File: src/rtl/apb_controller.sv
// APB-side sequencer of the AHB-to-APB bridge: setup/enable sequencing, AHB stall.
// Define APB_PREADY_EN to honour PREADY wait states; otherwise every enable is one cycle.
module apb_controller #(
  parameter int ADDR_W = 32,
  parameter int DATA_W = 32,
  parameter int NSEL   = 3
) (
  input  logic              HCLK,
  input  logic              HRESETn,
  input  logic              Valid,
  input  logic              HWRITE,
  input  logic [ADDR_W-1:0] HADDR,
  input  logic [DATA_W-1:0] HWDATA,
  input  logic [NSEL-1:0]   temp_SELX,
  input  logic [DATA_W-1:0] PRDATA,
  input  logic              PREADY,
  output logic [NSEL-1:0]   PSEL,
  output logic              PENABLE,
  output logic              PWRITE,
  output logic [ADDR_W-1:0] PADDR,
  output logic [DATA_W-1:0] PWDATA,
  output logic              HREADYout,
  output logic [DATA_W-1:0] HRDATA
);

  typedef enum logic [2:0] {
    ST_IDLE    = 3'd0,
    ST_WWAIT   = 3'd1,
    ST_READ    = 3'd2,
    ST_WRITE   = 3'd3,
    ST_RENABLE = 3'd4,
    ST_WENABLE = 3'd5
  } state_t;

  state_t state_q;
  state_t state_d;

  logic [ADDR_W-1:0] addr_r;
  logic [NSEL-1:0]   sel_r;
  logic [DATA_W-1:0] wdata_r;
  logic              dir_r;

  logic ready;
  logic in_enable;
  logic accept;

`ifdef APB_PREADY_EN
  assign ready = PREADY;
`else
  logic unused_pready;
  assign ready         = 1'b1;
  assign unused_pready = PREADY;
`endif

  assign in_enable = (state_q == ST_RENABLE) ||
                     (state_q == ST_WENABLE);

  // New transfers launch from idle or from a completing enable cycle.
  assign accept = Valid &&
                  ((state_q == ST_IDLE) || (in_enable && ready));

  always_ff @(posedge HCLK) begin
    if (!HRESETn) begin
      state_q <= ST_IDLE;
    end else begin
      state_q <= state_d;
    end
  end

  always_comb begin
    state_d = state_q;
    unique case (state_q)
      ST_IDLE: begin
        if (accept) begin
          state_d = HWRITE ? ST_WWAIT : ST_READ;
        end
      end
      ST_WWAIT: state_d = ST_WRITE;
      ST_READ:  state_d = ST_RENABLE;
      ST_WRITE: state_d = ST_WENABLE;
      ST_RENABLE, ST_WENABLE: begin
        if (accept) begin
          state_d = HWRITE ? ST_WWAIT : ST_READ;
        end else if (ready) begin
          state_d = ST_IDLE;
        end
      end
      default: state_d = ST_IDLE;
    endcase
  end

  always_ff @(posedge HCLK) begin
    if (!HRESETn) begin
      addr_r  <= '0;
      sel_r   <= '0;
      dir_r   <= 1'b0;
      wdata_r <= '0;
    end else begin
      if (accept) begin
        addr_r <= HADDR;
        sel_r  <= temp_SELX;
        dir_r  <= HWRITE;
      end
      // Write data arrives one cycle behind its address phase.
      if (state_q == ST_WWAIT) begin
        wdata_r <= HWDATA;
      end
    end
  end

  always_comb begin
    PSEL      = '0;
    PENABLE   = 1'b0;
    HREADYout = 1'b1;
    unique case (state_q)
      ST_IDLE: begin
        HREADYout = 1'b1;
      end
      ST_WWAIT: begin
        HREADYout = 1'b0;
      end
      ST_READ, ST_WRITE: begin
        PSEL      = sel_r;
        HREADYout = 1'b0;
      end
      ST_RENABLE, ST_WENABLE: begin
        PSEL      = sel_r;
        PENABLE   = 1'b1;
        HREADYout = ready;
      end
      default: begin
        HREADYout = 1'b1;
      end
    endcase
  end

  assign PADDR  = addr_r;
  assign PWRITE = dir_r;
  assign PWDATA = wdata_r;
  assign HRDATA = PRDATA;

endmodule

File: config.mk
export PLATFORM = asap7
export DESIGN_NAME = apb_controller
export DESIGN_NICKNAME = d
export VERILOG_FILES = /design/src/rtl/apb_controller.sv
export SDC_FILE = /design/constraint.sdc
export NUM_CORES = 1
export LEC_CHECK = 0
export BUFFER_PORTS_ARGS = -buffer_cell BUFx4_ASAP7_75t_R
export CAP_MARGIN = 20
export CELL_PAD_IN_SITES_DETAIL_PLACEMENT = 0
export CELL_PAD_IN_SITES_GLOBAL_PLACEMENT = 1
export CORE_MARGIN = 1.5
export CORE_UTILIZATION = 36
export CORNER = BC
export CTS_BUF_LIST = BUFx4_ASAP7_75t_R
export DETAILED_ROUTE_END_ITERATION = 10
export PLACE_DENSITY = 0.83
export SYNTH_ARGS = -nofsm -noshare
export SYNTH_HDL_FRONTEND = slang
export SYNTH_SLANG_ARGS = --single-unit
export TNS_END_PERCENT = 100
File: constraint.sdc
# times in ps, capacitances in fF
create_clock -name HCLK -period 190 [get_ports HCLK]
set_input_delay 9.5 -clock HCLK [delete_from_list [all_inputs] [get_ports HCLK]]
set_output_delay 9.5 -clock HCLK [all_outputs]
set_load 2 [all_outputs]
==> metrics.log, run 1 <==
[metrics] top cell types by occurrence after synthesis: INVx1, DFFHQNx1, OA211x2, BUFx2, OR4x1
[metrics] HP Start: HWDATA[31]
[metrics] total negative setup slack: 0 ps
[metrics] register clock-pin slew on the reported worst setup and hold paths: 16 ps
[metrics] Worst path slowest cell: DFFHQNx1
[metrics] Routed M2 length: 451 um
[metrics] area occupied by multi-input gates: 20.3 um2
[metrics] min cycle time layout: 182 ps
[metrics] GRT Overall Usage: 0.0686
[metrics] number of cells traversed by the worst hold path: 3
[metrics] type of element capturing the critical path: output port
[metrics] clock sink count: 71
[metrics] critical-path maximum fanout: 37
[metrics] cell count after placement: 548
[metrics] number of flip-flops and latches in the synthesized netlist: 71
[metrics] top-count cell post-synth: INVx1
[metrics] commonest register cell after synthesis: DFFHQNx1
[metrics] CP Data Required Time: 181 ps
[metrics] maximum level of the CTS H-tree: 3
[metrics] run status: complete, no violations
[metrics] delay of the slowest cell on the worst path: 45 ps
[metrics] reg-to-reg slack, setup: 33 ps
[metrics] Via Count: 3958
[metrics] first-pass GRT wire length: 1960 um
[metrics] total power density per cell area: 20400 nW/um2
[metrics] sequential-to-total area share from yosys stat: 0.408
[metrics] final antenna-violating net count: 0
[metrics] count of endpoints failing setup in the final report: 0
[metrics] sequential group share of total power: 0.477
[metrics] DRC viols: 0
[metrics] final cell area excluding filler cells: 67.0 um2
[metrics] Static Leakage: 0.0401 uW
[metrics] area taken by flip-flops and latches: 20.7 um2
[metrics] initial standard-cell utilization of the core: 0.370
[metrics] share of the clock period used by the worst path after layout: 0.959
[metrics] Max Transition Viols Final: 0
[metrics] number of fill cells: 669
[metrics] Reg2Reg Depth: 5
[metrics] Synthesized Nets: 484
[metrics] final hold violation count: 0
[metrics] CTS root buf: BUFx4
[metrics] number of buffers added by the clock tree synthesis step: 9
[metrics] cell type with the largest total area after synthesis: DFFHQNx1
[metrics] number of input and output port buffers inserted: 140
[metrics] destination of the worst hold path: PWDATA[31]$_SDFFE_PN0P_
[metrics] M3 Routed Length: 567 um
[metrics] maximum buffer depth of the clock tree: 2
[metrics] startpoint type of the worst setup path: flop
[metrics] tightest slew margin relative to the limit: 0.729
[metrics] type of the tightest min-delay check: input pin to flop
[metrics] overall power of the completed layout: 1370 uW
[metrics] final-stage net count: 616
[metrics] unrepaired setup endpoints after global routing: false
[metrics] area fraction of the dominant cell type after synthesis: 0.408
[metrics] Post-DP Area: 62.7 um2
[metrics] wirelength, routed: 1250 um
[metrics] Internal: 985 uW
[metrics] average detailed-routed wire length per instance: 2.07 um
[metrics] Synth async-reset ratio: 0
[metrics] peak ir drop on the vdd network: 6.38 mV
[metrics] dominant cells by area after synthesis: DFFHQNx1, OA211x2, AO211x2
[metrics] WL M4: 125 um
[metrics] reported net switching power: 385 uW
[metrics] Area Growth Syn to Fin: 32.1%
[metrics] distinct cell type count after synthesis: 25
[metrics] Final Instance Count excl. Fillers: 602
[metrics] fraction of layout cells with a size suffix above 1: 0.587
[metrics] cells after synthesis: 380
[metrics] half-perimeter wire length of the detailed placement result: 863 um
[metrics] power share of the clock group: 0.245
[metrics] Core Region: 137 um2
[metrics] die outline width: 14.9 um
[metrics] mean instance size in the synthesized netlist: 0.134 um2
[metrics] remaining global-route overflow: 0
[metrics] largest net degree at the start of global routing: 55
[metrics] vias in the first global route: 3771
[metrics] kind of critical path: flop to output port
[metrics] count of pins on the block boundary: 206
[metrics] Warnings, synthesis: 1
[metrics] drt first-iter violations: 62
[metrics] minimum hold slack: 3.43 ps
[metrics] highest achievable clock rate: 5490 MHz
[metrics] cell area after technology mapping: 50.8 um2
[metrics] transition time at the pin with the least slew margin: 86.7 ps
[metrics] clock latency on the worst-skew pair: 46 ps
[metrics] Placer Congestion: 0.536
[metrics] Gate power share: 0.278
[metrics] clock tree from TritonCTS: done
[metrics] number of placement rows: 43
[metrics] crit-path cells: INVx2 > BUFx10 > AND2x2 > BUFx4
[metrics] maxcap violations: 0
[metrics] Die Height: 14.9 um
[metrics] switching fraction of total power: 0.281
[metrics] number of search-and-repair iterations in the first detailed-routing pass: 2
[metrics] total die area: 221 um2
[metrics] Clock Skew: 2.27 ps
[metrics] worst reg2reg endpoint: PADDR[26]$_SDFFE_PN0P_
[metrics] ant diodes: 0
[metrics] data arrival time of the critical path: 173 ps
[metrics] routed via count divided by cell count: 6.57
[metrics] worst r2r src: state_q[1]$_SDFFE_PN0P_
## routing by layer
metal,vias to the layer above,global-route usage,share of wire
M4,137,0.0344,0.10
M5,14,0.0420,0.080
M7,-,0,0
M2,2025,0.135,0.36
M6,0,0.00223,0.0016
M3,249,0.126,0.45
M1,1533,-,-
## power by group through the flow
stage	clock network [uW]	registers, uW	logic (uW)
2_1_floorplan	0	670	249
3_3_place_gp	0	674	360
3_5_place_dp	0	674	362
4_1_cts	342	654	381
5_1_grt	362	655	399
6_report	336	654	381
## layout make-up
type                    count  area share
flip-flops and latches     71       0.309
multi-input cells         154       0.303
repair buffers            188       0.271
inverters                  88      0.0590
well taps                  86      0.0374
clock buffers              10      0.0152
clock inverters             5     0.00479
## metrics by stage
step           setup WS [ps]   util
6_report                7.83  0.488
5_1_grt                 1.11  0.488
4_1_cts                 5.17  0.485
3_5_place_dp            25.4  0.457
3_3_place_gp            27.4  0.457
2_1_floorplan           42.7      -
## worst max-delay path by stage
stage,startpoint,endpoint,depth (start not counted)
finish,state_q[2]$_SDFFE_PN0P_,PENABLE,4
global route,state_q[2]$_SDFFE_PN0P_,PENABLE,4
CTS,state_q[2]$_SDFFE_PN0P_,PSEL[1],4
detailed placement,state_q[1]$_SDFFE_PN0P_,PWDATA[22]$_SDFFE_PN0P_,3
global placement,state_q[1]$_SDFFE_PN0P_,PWDATA[14]$_SDFFE_PN0P_,3
floorplan,state_q[2]$_SDFFE_PN0P_,PWDATA[10]$_SDFFE_PN0P_,4
## critical path, delay by kind of cell, from the launching register on
kind / cells / cell delay (ps)
flip-flops: 1 / 45
AND/OR/NAND/NOR: 1 / 24
buffers and inverters: 3 / 47
## cell usage in the layout (no fill, tap or decap), types with 2 or more instances in the layout
master	instances
BUFx4	147
INVx1	84
DFFHQNx1	69
OA211x2	68
BUFx2	37
OR4x1	32
AOI211x1	19
AO211x2	16
BUFx3	9
INVx2	5
AND2x2	4
NOR2x1	3
INVx3	3
BUFx4f	3
AO21x1	2
AND3x1	2
DFFHQNx2	2
## sequential cells by signal (all words and copies together) (netlist names)
signal	flops
PADDR	32
sel_r	3
PWDATA	32
state_q	3
PWRITE	1
## kinds of logic (layout without fill, tap and decap cells)
family | count (synthesis) | after routing | share of synthesized area
buffers and inverters | 155 | 291 | 0.192
XOR/XNOR | 1 | 1 | 0.00316
flip-flops | 71 | 71 | 0.408
AND/OR/NAND/NOR | 44 | 44 | 0.0896
AO/OA/AOI/OAI | 109 | 109 | 0.308
## repair_timing
action / 4_1_cts / 5_1_grt
resized for setup: 1 / 5
hold buffers: 34 / 3
setup buffers: 1 / 1
pin swaps: 0 / 1
endpoints found under the setup margin: 3 / 5
endpoints found under the hold margin: 34 / 3
No activity file was read; power rests on OpenSTA's default activity.
==> run 2: changes to the inputs <==
- ABC_AREA: default -> 1
- CORE_UTILIZATION: 36 -> 37
- PLACE_DENSITY: 0.83 -> 0.82
- SLEW_MARGIN: default -> 5
==> run 2 against run 1 <==
Net effect: power grew 20%; via count up 9.6%; worst setup slack lost 2.4 ps; synthesized cell count increased by 13%; final cell count up 28%.
==> metrics.log, run 2 <==
[metrics] run status: complete, no violations
[metrics] PnR worst setup slack: 5.41 ps (-2.42 ps)
[metrics] count of endpoints failing setup in the final report: 0 (unchanged)
[metrics] register clock-pin slew on the reported worst setup and hold paths: 16 ps (about the same)
[metrics] mean instance size in the synthesized netlist: 0.134 um2 (about the same)
[metrics] clock tree from TritonCTS: done
[metrics] Max Transition Viols Final: 0 (unchanged)
[metrics] startpoint type of the worst setup path: flop
[metrics] tightest slew margin relative to the limit: 0.659 (-0.0702)
[metrics] maximum level of the CTS H-tree: 3 (unchanged)
[metrics] destination of the worst hold path: PWDATA[1]$_SDFFE_PN0P_
[metrics] ant diodes: 0 (unchanged)
[metrics] reg-to-reg slack, setup: 5 ps (-28 ps)
[metrics] cells after synthesis: 429 (+13%)
[metrics] Synth async-reset ratio: 0 (unchanged)
[metrics] clock sink count: 71 (unchanged)
[metrics] dominant cells by area after synthesis: DFFHQNx1, NAND3x1, AOI21x1
[metrics] maxcap violations: 0 (unchanged)
[metrics] remaining global-route overflow: 0 (unchanged)
[metrics] total die area: 238 um2 (+7.8%)
[metrics] number of flip-flops and latches in the synthesized netlist: 71 (unchanged)
[metrics] top cell types by occurrence after synthesis: DFFHQNx1, INVx1, BUFx2, AOI21x1
[metrics] critical-path maximum fanout: 48 (+30%)
[metrics] wirelength, routed: 1260 um (+0.72%)
[metrics] maximum buffer depth of the clock tree: 2 (unchanged)
[metrics] area fraction of the dominant cell type after synthesis: 0.361 (-0.0465)
[metrics] initial standard-cell utilization of the core: 0.380 (+0.00996)
[metrics] M3 Routed Length: 535 um (-5.6%)
[metrics] pre-CTS setup slack: 23.3 ps (-2.05 ps)
[metrics] first-pass GRT wire length: 2050 um (+4.4%)
[metrics] Warnings, synthesis: 1 (unchanged)
[metrics] HP Start: HWDATA[1]
[metrics] share of the clock period used by the worst path after layout: 0.972 (+0.0127)
[metrics] min cycle time layout: 185 ps (+2.42 ps)
[metrics] final-stage net count: 784 (+27%)
[metrics] number of cells traversed by the worst hold path: 5 (+2)
[metrics] commonest cells after routing, fill and taps aside: BUFx4, BUFx2, DFFHQNx1
[metrics] total negative setup slack: 0 ps (unchanged)
[metrics] clock latency on the worst-skew pair: 46 ps (about the same)
[metrics] cell count after placement: 609 (+11%)
[metrics] Reg2Reg Depth: 6 (+1)
[metrics] CTS root buf: BUFx4
[metrics] die outline width: 15.4 um (+3.8%)
[metrics] data arrival time of the critical path: 223 ps (+51 ps)
[metrics] number of buffers added by the clock tree synthesis step: 9 (unchanged)
[metrics] kind of critical path: flop to flop
[metrics] number of input and output port buffers inserted: 140 (unchanged)
[metrics] top-count cell post-synth: DFFHQNx1
[metrics] Clock Skew: 2.56 ps (+0.290 ps)
[metrics] Synthesized Nets: 533 (+10%)
[metrics] peak ir drop on the vdd network: 4.13 mV (-35%)
[metrics] type of element capturing the critical path: flop
[metrics] Routed M2 length: 486 um (+7.8%)
[metrics] minimum hold slack: 6.28 ps (+2.85 ps)
[metrics] cell type with the largest total area after synthesis: DFFHQNx1
[metrics] worst reg2reg endpoint: PADDR[16]$_SDFFE_PN0P_
[metrics] Static Leakage: 0.0520 uW (+30%)
[metrics] sequential-to-total area share from yosys stat: 0.361 (-0.0465)
[metrics] number of placement rows: 45 (+4.7%)
[metrics] Die Height: 15.4 um (+3.8%)
[metrics] Final Instance Count excl. Fillers: 773 (+28%)
[metrics] GRT Overall Usage: 0.0650 (-0.00366)
[metrics] commonest register cell after synthesis: DFFHQNx1
[metrics] vias in the first global route: 4327 (+15%)
[metrics] routed via count divided by cell count: 5.61 (-15%)
[metrics] Placer Congestion: 0.551 (+2.9%)
[metrics] drt first-iter violations: 115 (+85%)
[metrics] largest net degree at the start of global routing: 49 (-11%)
[metrics] distinct cell type count after synthesis: 22 (-12%)
[metrics] transition time at the pin with the least slew margin: 109 ps (+22.5 ps)
[metrics] CP Data Required Time: 229 ps (+48 ps)
[metrics] DRC viols: 0 (unchanged)
[metrics] number of search-and-repair iterations in the first detailed-routing pass: 3 (+1)
[metrics] Core Region: 151 um2 (+9.9%)
[metrics] half-perimeter wire length of the detailed placement result: 896 um (+3.9%)
[metrics] unrepaired setup endpoints after global routing: false
[metrics] total power density per cell area: 20200 nW/um2 (-1.1%)
[metrics] average detailed-routed wire length per instance: 1.62 um (-22%)
[metrics] fraction of layout cells with a size suffix above 1: 0.555 (-0.0323)
[metrics] final hold violation count: 0 (unchanged)
[metrics] worst r2r src: state_q[0]$_SDFFE_PN0P_
[metrics] count of pins on the block boundary: 206 (unchanged)
[metrics] Area Growth Syn to Fin: 42.4%
[metrics] cell area after technology mapping: 57.3 um2 (+13%)
[metrics] type of the tightest min-delay check: input pin to flop
[metrics] critical path startpoint: state_q[0]$_SDFFE_PN0P_
[metrics] highest achievable clock rate: 5420 MHz (-1.3%)
[metrics] final antenna-violating net count: 0 (unchanged)
[metrics] WL M4: 162 um (+30%)
[metrics] Via Count: 4337 (+9.6%)
run 2: cell types whose count changed after synthesis, moves of 32 or more:
cell and delta:
AO21x1 +36, OR4x1 -32, OAI21x1 +32, AOI21x1 +39, OA211x2 -68, NAND3x1 +38
run 2: kinds of logic (layout without fill, tap and decap cells):
logic type             Yosys count  count (layout)  synth area share
buffers and inverters          134             388             0.167
AND/OR/NAND/NOR                114             114             0.266
AO/OA/AOI/OAI                  109             109             0.203
flip-flops                      71              71             0.361
XOR/XNOR                         1               1           0.00280
run 2: worst max path at each step:
stage | end | cells after the start
floorplan | PADDR[0]$_SDFFE_PN0P_ | 5
global placement | PWDATA[29]$_SDFFE_PN0P_ | 6
detailed placement | PWDATA[29]$_SDFFE_PN0P_ | 6
CTS | PSEL[2] | 4
global route | PSEL[2] | 4
finish | PADDR[16]$_SDFFE_PN0P_ | 6
run 2: per-layer routing:
metal,vias to the layer above,GRT usage,part of all wire
M3,233,0.112,0.43
M1,1804,-,-
M2,2178,0.138,0.39
M4,112,0.0390,0.13
M5,10,0.0319,0.056
M6,0,0.00105,0.00080
M7,-,0,0
run 2: critical path, stage by stage, from the launching register on:
cell      delay (ps)
DFFHQNx1          49
INVx2             17
NAND2x2           10
BUFx6f            21
AO21x1            29
AOI21x1            9
BUFx2             16
run 2: layout make-up:
class | count | area, um2
Clock buffer | 11 | 1.12
Fill cell | 685 | 69.3
Clock inverter | 3 | 0.175
Inverter | 71 | 3.19
Tap cell | 90 | 2.62
Multi-Input combinational cell | 224 | 27.0
Sequential cell | 71 | 20.7
Timing Repair Buffer | 303 | 26.7
run 2: timing repair:
action	in CTS	in global routing
setup endpoints to repair	0	3
gates resized for setup	0	3
hold endpoints to repair	70	11
hold buffers	126	22
setup buffers	0	2
run 2: power by group:
part           internal, uW  switching [uW]
sequential              649            36.1
clock                   143             191
combinational           344             287
total                  1140             515
run 2: through the flow:
| step | power [uW] | utilization | cell area, um2 |
|---|---|---|---|
| global route | 1700 | 0.540 | 81.6 |
| detailed placement | 1270 | 0.459 | 69.3 |
| floorplan | 1140 | - | 57.3 |
| CTS | 1650 | 0.528 | 79.7 |
| finish | 1650 | 0.540 | 81.6 |
| global placement | 1260 | 0.459 | 69.3 |
==> run 3: changes to the inputs <==
- CORE_UTILIZATION: 37 -> 40
- PLACE_DENSITY: 0.82 -> 0.87
- clock period: 190 -> 240 ps (I/O delays scaled with it)
==> run 3 against run 2 <==
Net effect: die area fell by 6.1%; final cell count fell by 1.6%; fmax fell by 5.7%; largest power group unchanged; global-route usage rose by 0.48 points; largest cell class unchanged; power fell by 20%; worst setup slack improved by 39 ps; critical endpoint is now PADDR[6]$_SDFFE_PN0P_; critical path depth fell by 2.
==> metrics.log, run 3 (synthesis results as in run 2) <==
[metrics] run status: complete, no violations
[metrics] delay of the slowest cell on the worst path: 58 ps (+8 ps)
[metrics] Max Transition Viols Final: 0 (unchanged)
[metrics] highest achievable clock rate: 5110 MHz (-5.7%)
[metrics] Final Instance Count excl. Fillers: 761 (-1.6%)
[metrics] count of endpoints failing setup in the final report: 0 (unchanged)
[metrics] first-pass GRT wire length: 2050 um (+0.20%)
[metrics] overall power of the completed layout: 1310 uW (-20%)
[metrics] Worst path slowest cell: DFFHQNx1
[metrics] clock latency on the worst-skew pair: 46 ps (about the same)
[metrics] area occupied by multi-input gates: 27.0 um2 (unchanged)
[metrics] routed via count divided by cell count: 5.80 (+3.4%)
[metrics] # resized after CTS: 0 (unchanged)
[metrics] crit-path cells: AND2x2 > BUFx6f > AO21x1 > AOI21x1
[metrics] total buffers and inverters traversed by the critical path: 1 (-2)
[metrics] CP Data Required Time: 274 ps (+45 ps)
[metrics] PnR worst setup slack: 44.3 ps (+38.9 ps)
[metrics] maxcap violations: 0 (unchanged)
[metrics] wirelength, routed: 1280 um (+2.0%)
[metrics] largest net degree at the start of global routing: 43 (-12%)
[metrics] maximum buffer depth of the clock tree: 2 (unchanged)
[metrics] Static Leakage: 0.0519 uW (-0.16%)
[metrics] number of search-and-repair iterations in the first detailed-routing pass: 4 (+1)
[metrics] kind of critical path: flop to flop
[metrics] startpoint type of the worst setup path: flop
[metrics] GRT Overall Usage: 0.0698 (+0.00485)
[metrics] kind of cell adding the most delay to the critical path: flip-flops
[metrics] commonest cells after routing, fill and taps aside: BUFx4, BUFx2, DFFHQNx1
[metrics] logic depth of the worst setup path including buffers: 4 (-2)
[metrics] final cell area excluding filler cells: 80.9 um2 (-0.77%)
[metrics] ant diodes: 0 (unchanged)
[metrics] min cycle time layout: 196 ps (+11.1 ps)
[metrics] total negative setup slack: 0 ps (unchanged)
[metrics] Core Region: 139 um2 (-8.2%)
[metrics] die outline width: 15.0 um (-3.1%)
[metrics] CTS root buf: BUFx4
[metrics] share of the clock period used by the worst path after layout: 0.815 (-0.156)
[metrics] unrepaired setup endpoints after global routing: false
[metrics] transition time at the pin with the least slew margin: 87.2 ps (-22.0 ps)
[metrics] Reg2Reg Depth: 4 (-2)
[metrics] Die Height: 15.0 um (-3.1%)
[metrics] number of input and output port buffers inserted: 140 (unchanged)
[metrics] vias in the first global route: 4410 (+1.9%)
[metrics] register clock-pin slew on the reported worst setup and hold paths: 17 ps (about the same)
[metrics] drt first-iter violations: 117 (+1.7%)
[metrics] Area Growth Syn to Fin: 41.3%
[metrics] pre-CTS setup slack: 57.8 ps (+34.4 ps)
[metrics] cell count after placement: 607 (-0.33%)
[metrics] average detailed-routed wire length per instance: 1.68 um (+3.6%)
[metrics] peak ir drop on the vdd network: 5.67 mV (+37%)
[metrics] type of the tightest min-delay check: input pin to flop
[metrics] number of placement rows: 43 (-4.4%)
[metrics] fraction of layout cells with a size suffix above 1: 0.550 (-0.00528)
[metrics] final-stage net count: 774 (-1.3%)
[metrics] area taken by flip-flops and latches: 20.7 um2 (unchanged)
[metrics] total power density per cell area: 16200 nW/um2 (-20%)
[metrics] Placer Congestion: 0.542 (-1.6%)
[metrics] final hold violation count: 0 (unchanged)
[metrics] count of pins on the block boundary: 206 (unchanged)
[metrics] Via Count: 4416 (+1.8%)
[metrics] DRC viols: 0 (unchanged)
[metrics] data arrival time of the critical path: 230 ps (+6 ps)
[metrics] number of cells traversed by the worst hold path: 4 (-1)
[metrics] maximum level of the CTS H-tree: 3 (unchanged)
[metrics] clock sink count: 71 (unchanged)
[metrics] Clock Skew: 2.22 ps (-0.347 ps)
[metrics] critical-path maximum fanout: 42 (-13%)
[metrics] tightest slew margin relative to the limit: 0.728 (+0.0686)
[metrics] initial standard-cell utilization of the core: 0.413 (+0.0338)
[metrics] half-perimeter wire length of the detailed placement result: 901 um (+0.58%)
[metrics] Post-DP Area: 69.5 um2 (+0.34%)
[metrics] number of fill cells: 621 (-9.3%)
[metrics] final antenna-violating net count: 0 (unchanged)
[metrics] number of buffers added by the clock tree synthesis step: 9 (unchanged)
[metrics] type of element capturing the critical path: flop
[metrics] most common library cell in the layout ignoring fill and taps: BUFx4
[metrics] total die area: 224 um2 (-6.1%)
[metrics] remaining global-route overflow: 0 (unchanged)
[metrics] clock tree from TritonCTS: done
run 3: changes by cell type in the layout (fill, tap and decap cells not counted), sizes merged:
cell,before,now
BUF,314,303
INV,74,77
run 3: repair_timing:
action                                 CTS  global route
setup buffers                            0             0
endpoints found under the hold margin   71            12
hold buffers                           125            13
run 3: tightest hold or removal path, delay by kind of cell:
kind	cells	cell delay [ps]
AOI/OAI and AO/OA	1	8
and+or+nand+nor	1	12
buffers and inverters	2	28
run 3: layer usage:
| metal | up-vias | wire [um] | track usage | part of all wire |
|---|---|---|---|---|
| M4 | 111 | 146 | 0.0404 | 0.11 |
| M1 | 1786 | - | - | - |
| M7 | - | 0 | 0 | 0 |
| M3 | 237 | 588 | 0.131 | 0.46 |
| M6 | 0 | 4 | 0.00358 | 0.0031 |
| M2 | 2256 | 461 | 0.138 | 0.36 |
| M5 | 26 | 81 | 0.0321 | 0.063 |
run 3: layout make-up:
type / instances / area share
clock inverter: 6 / 0.00450
timing repair buffer: 293 / 0.323
sequential: 71 / 0.256
tap: 86 / 0.0310
clock buffer: 10 / 0.0126
inverter: 71 / 0.0395
multi-input combinational: 224 / 0.334
run 3: final timing paths:
check | from | endpoint | slack (ps)
min reg2reg | PADDR[17]$_SDFFE_PN0P_ | PADDR[17]$_SDFFE_PN0P_ | 46
min | HADDR[10] | PADDR[10]$_SDFFE_PN0P_ | 2
max reg2reg | state_q[1]$_SDFFE_PN0P_ | PADDR[6]$_SDFFE_PN0P_ | 44
max | state_q[1]$_SDFFE_PN0P_ | PADDR[6]$_SDFFE_PN0P_ | 44
run 3: metrics by stage:
| step | util | hold WS, ps |
|---|---|---|
| 6_report | 0.584 | 1.94 |
| 2_1_floorplan | - | 14.6 |
| 4_1_cts | 0.577 | -11.2 |
| 5_1_grt | 0.584 | -0.197 |
| 3_3_place_gp | 0.502 | 24.0 |
| 3_5_place_dp | 0.502 | 24.0 |
run 3: power breakdown:
| group | total, uW | internal, uW | switching [uW] |
|---|---|---|---|
| sequential | 543 | 513 | 29.2 |
| combinational | 501 | 273 | 228 |
| clock | 269 | 108 | 161 |
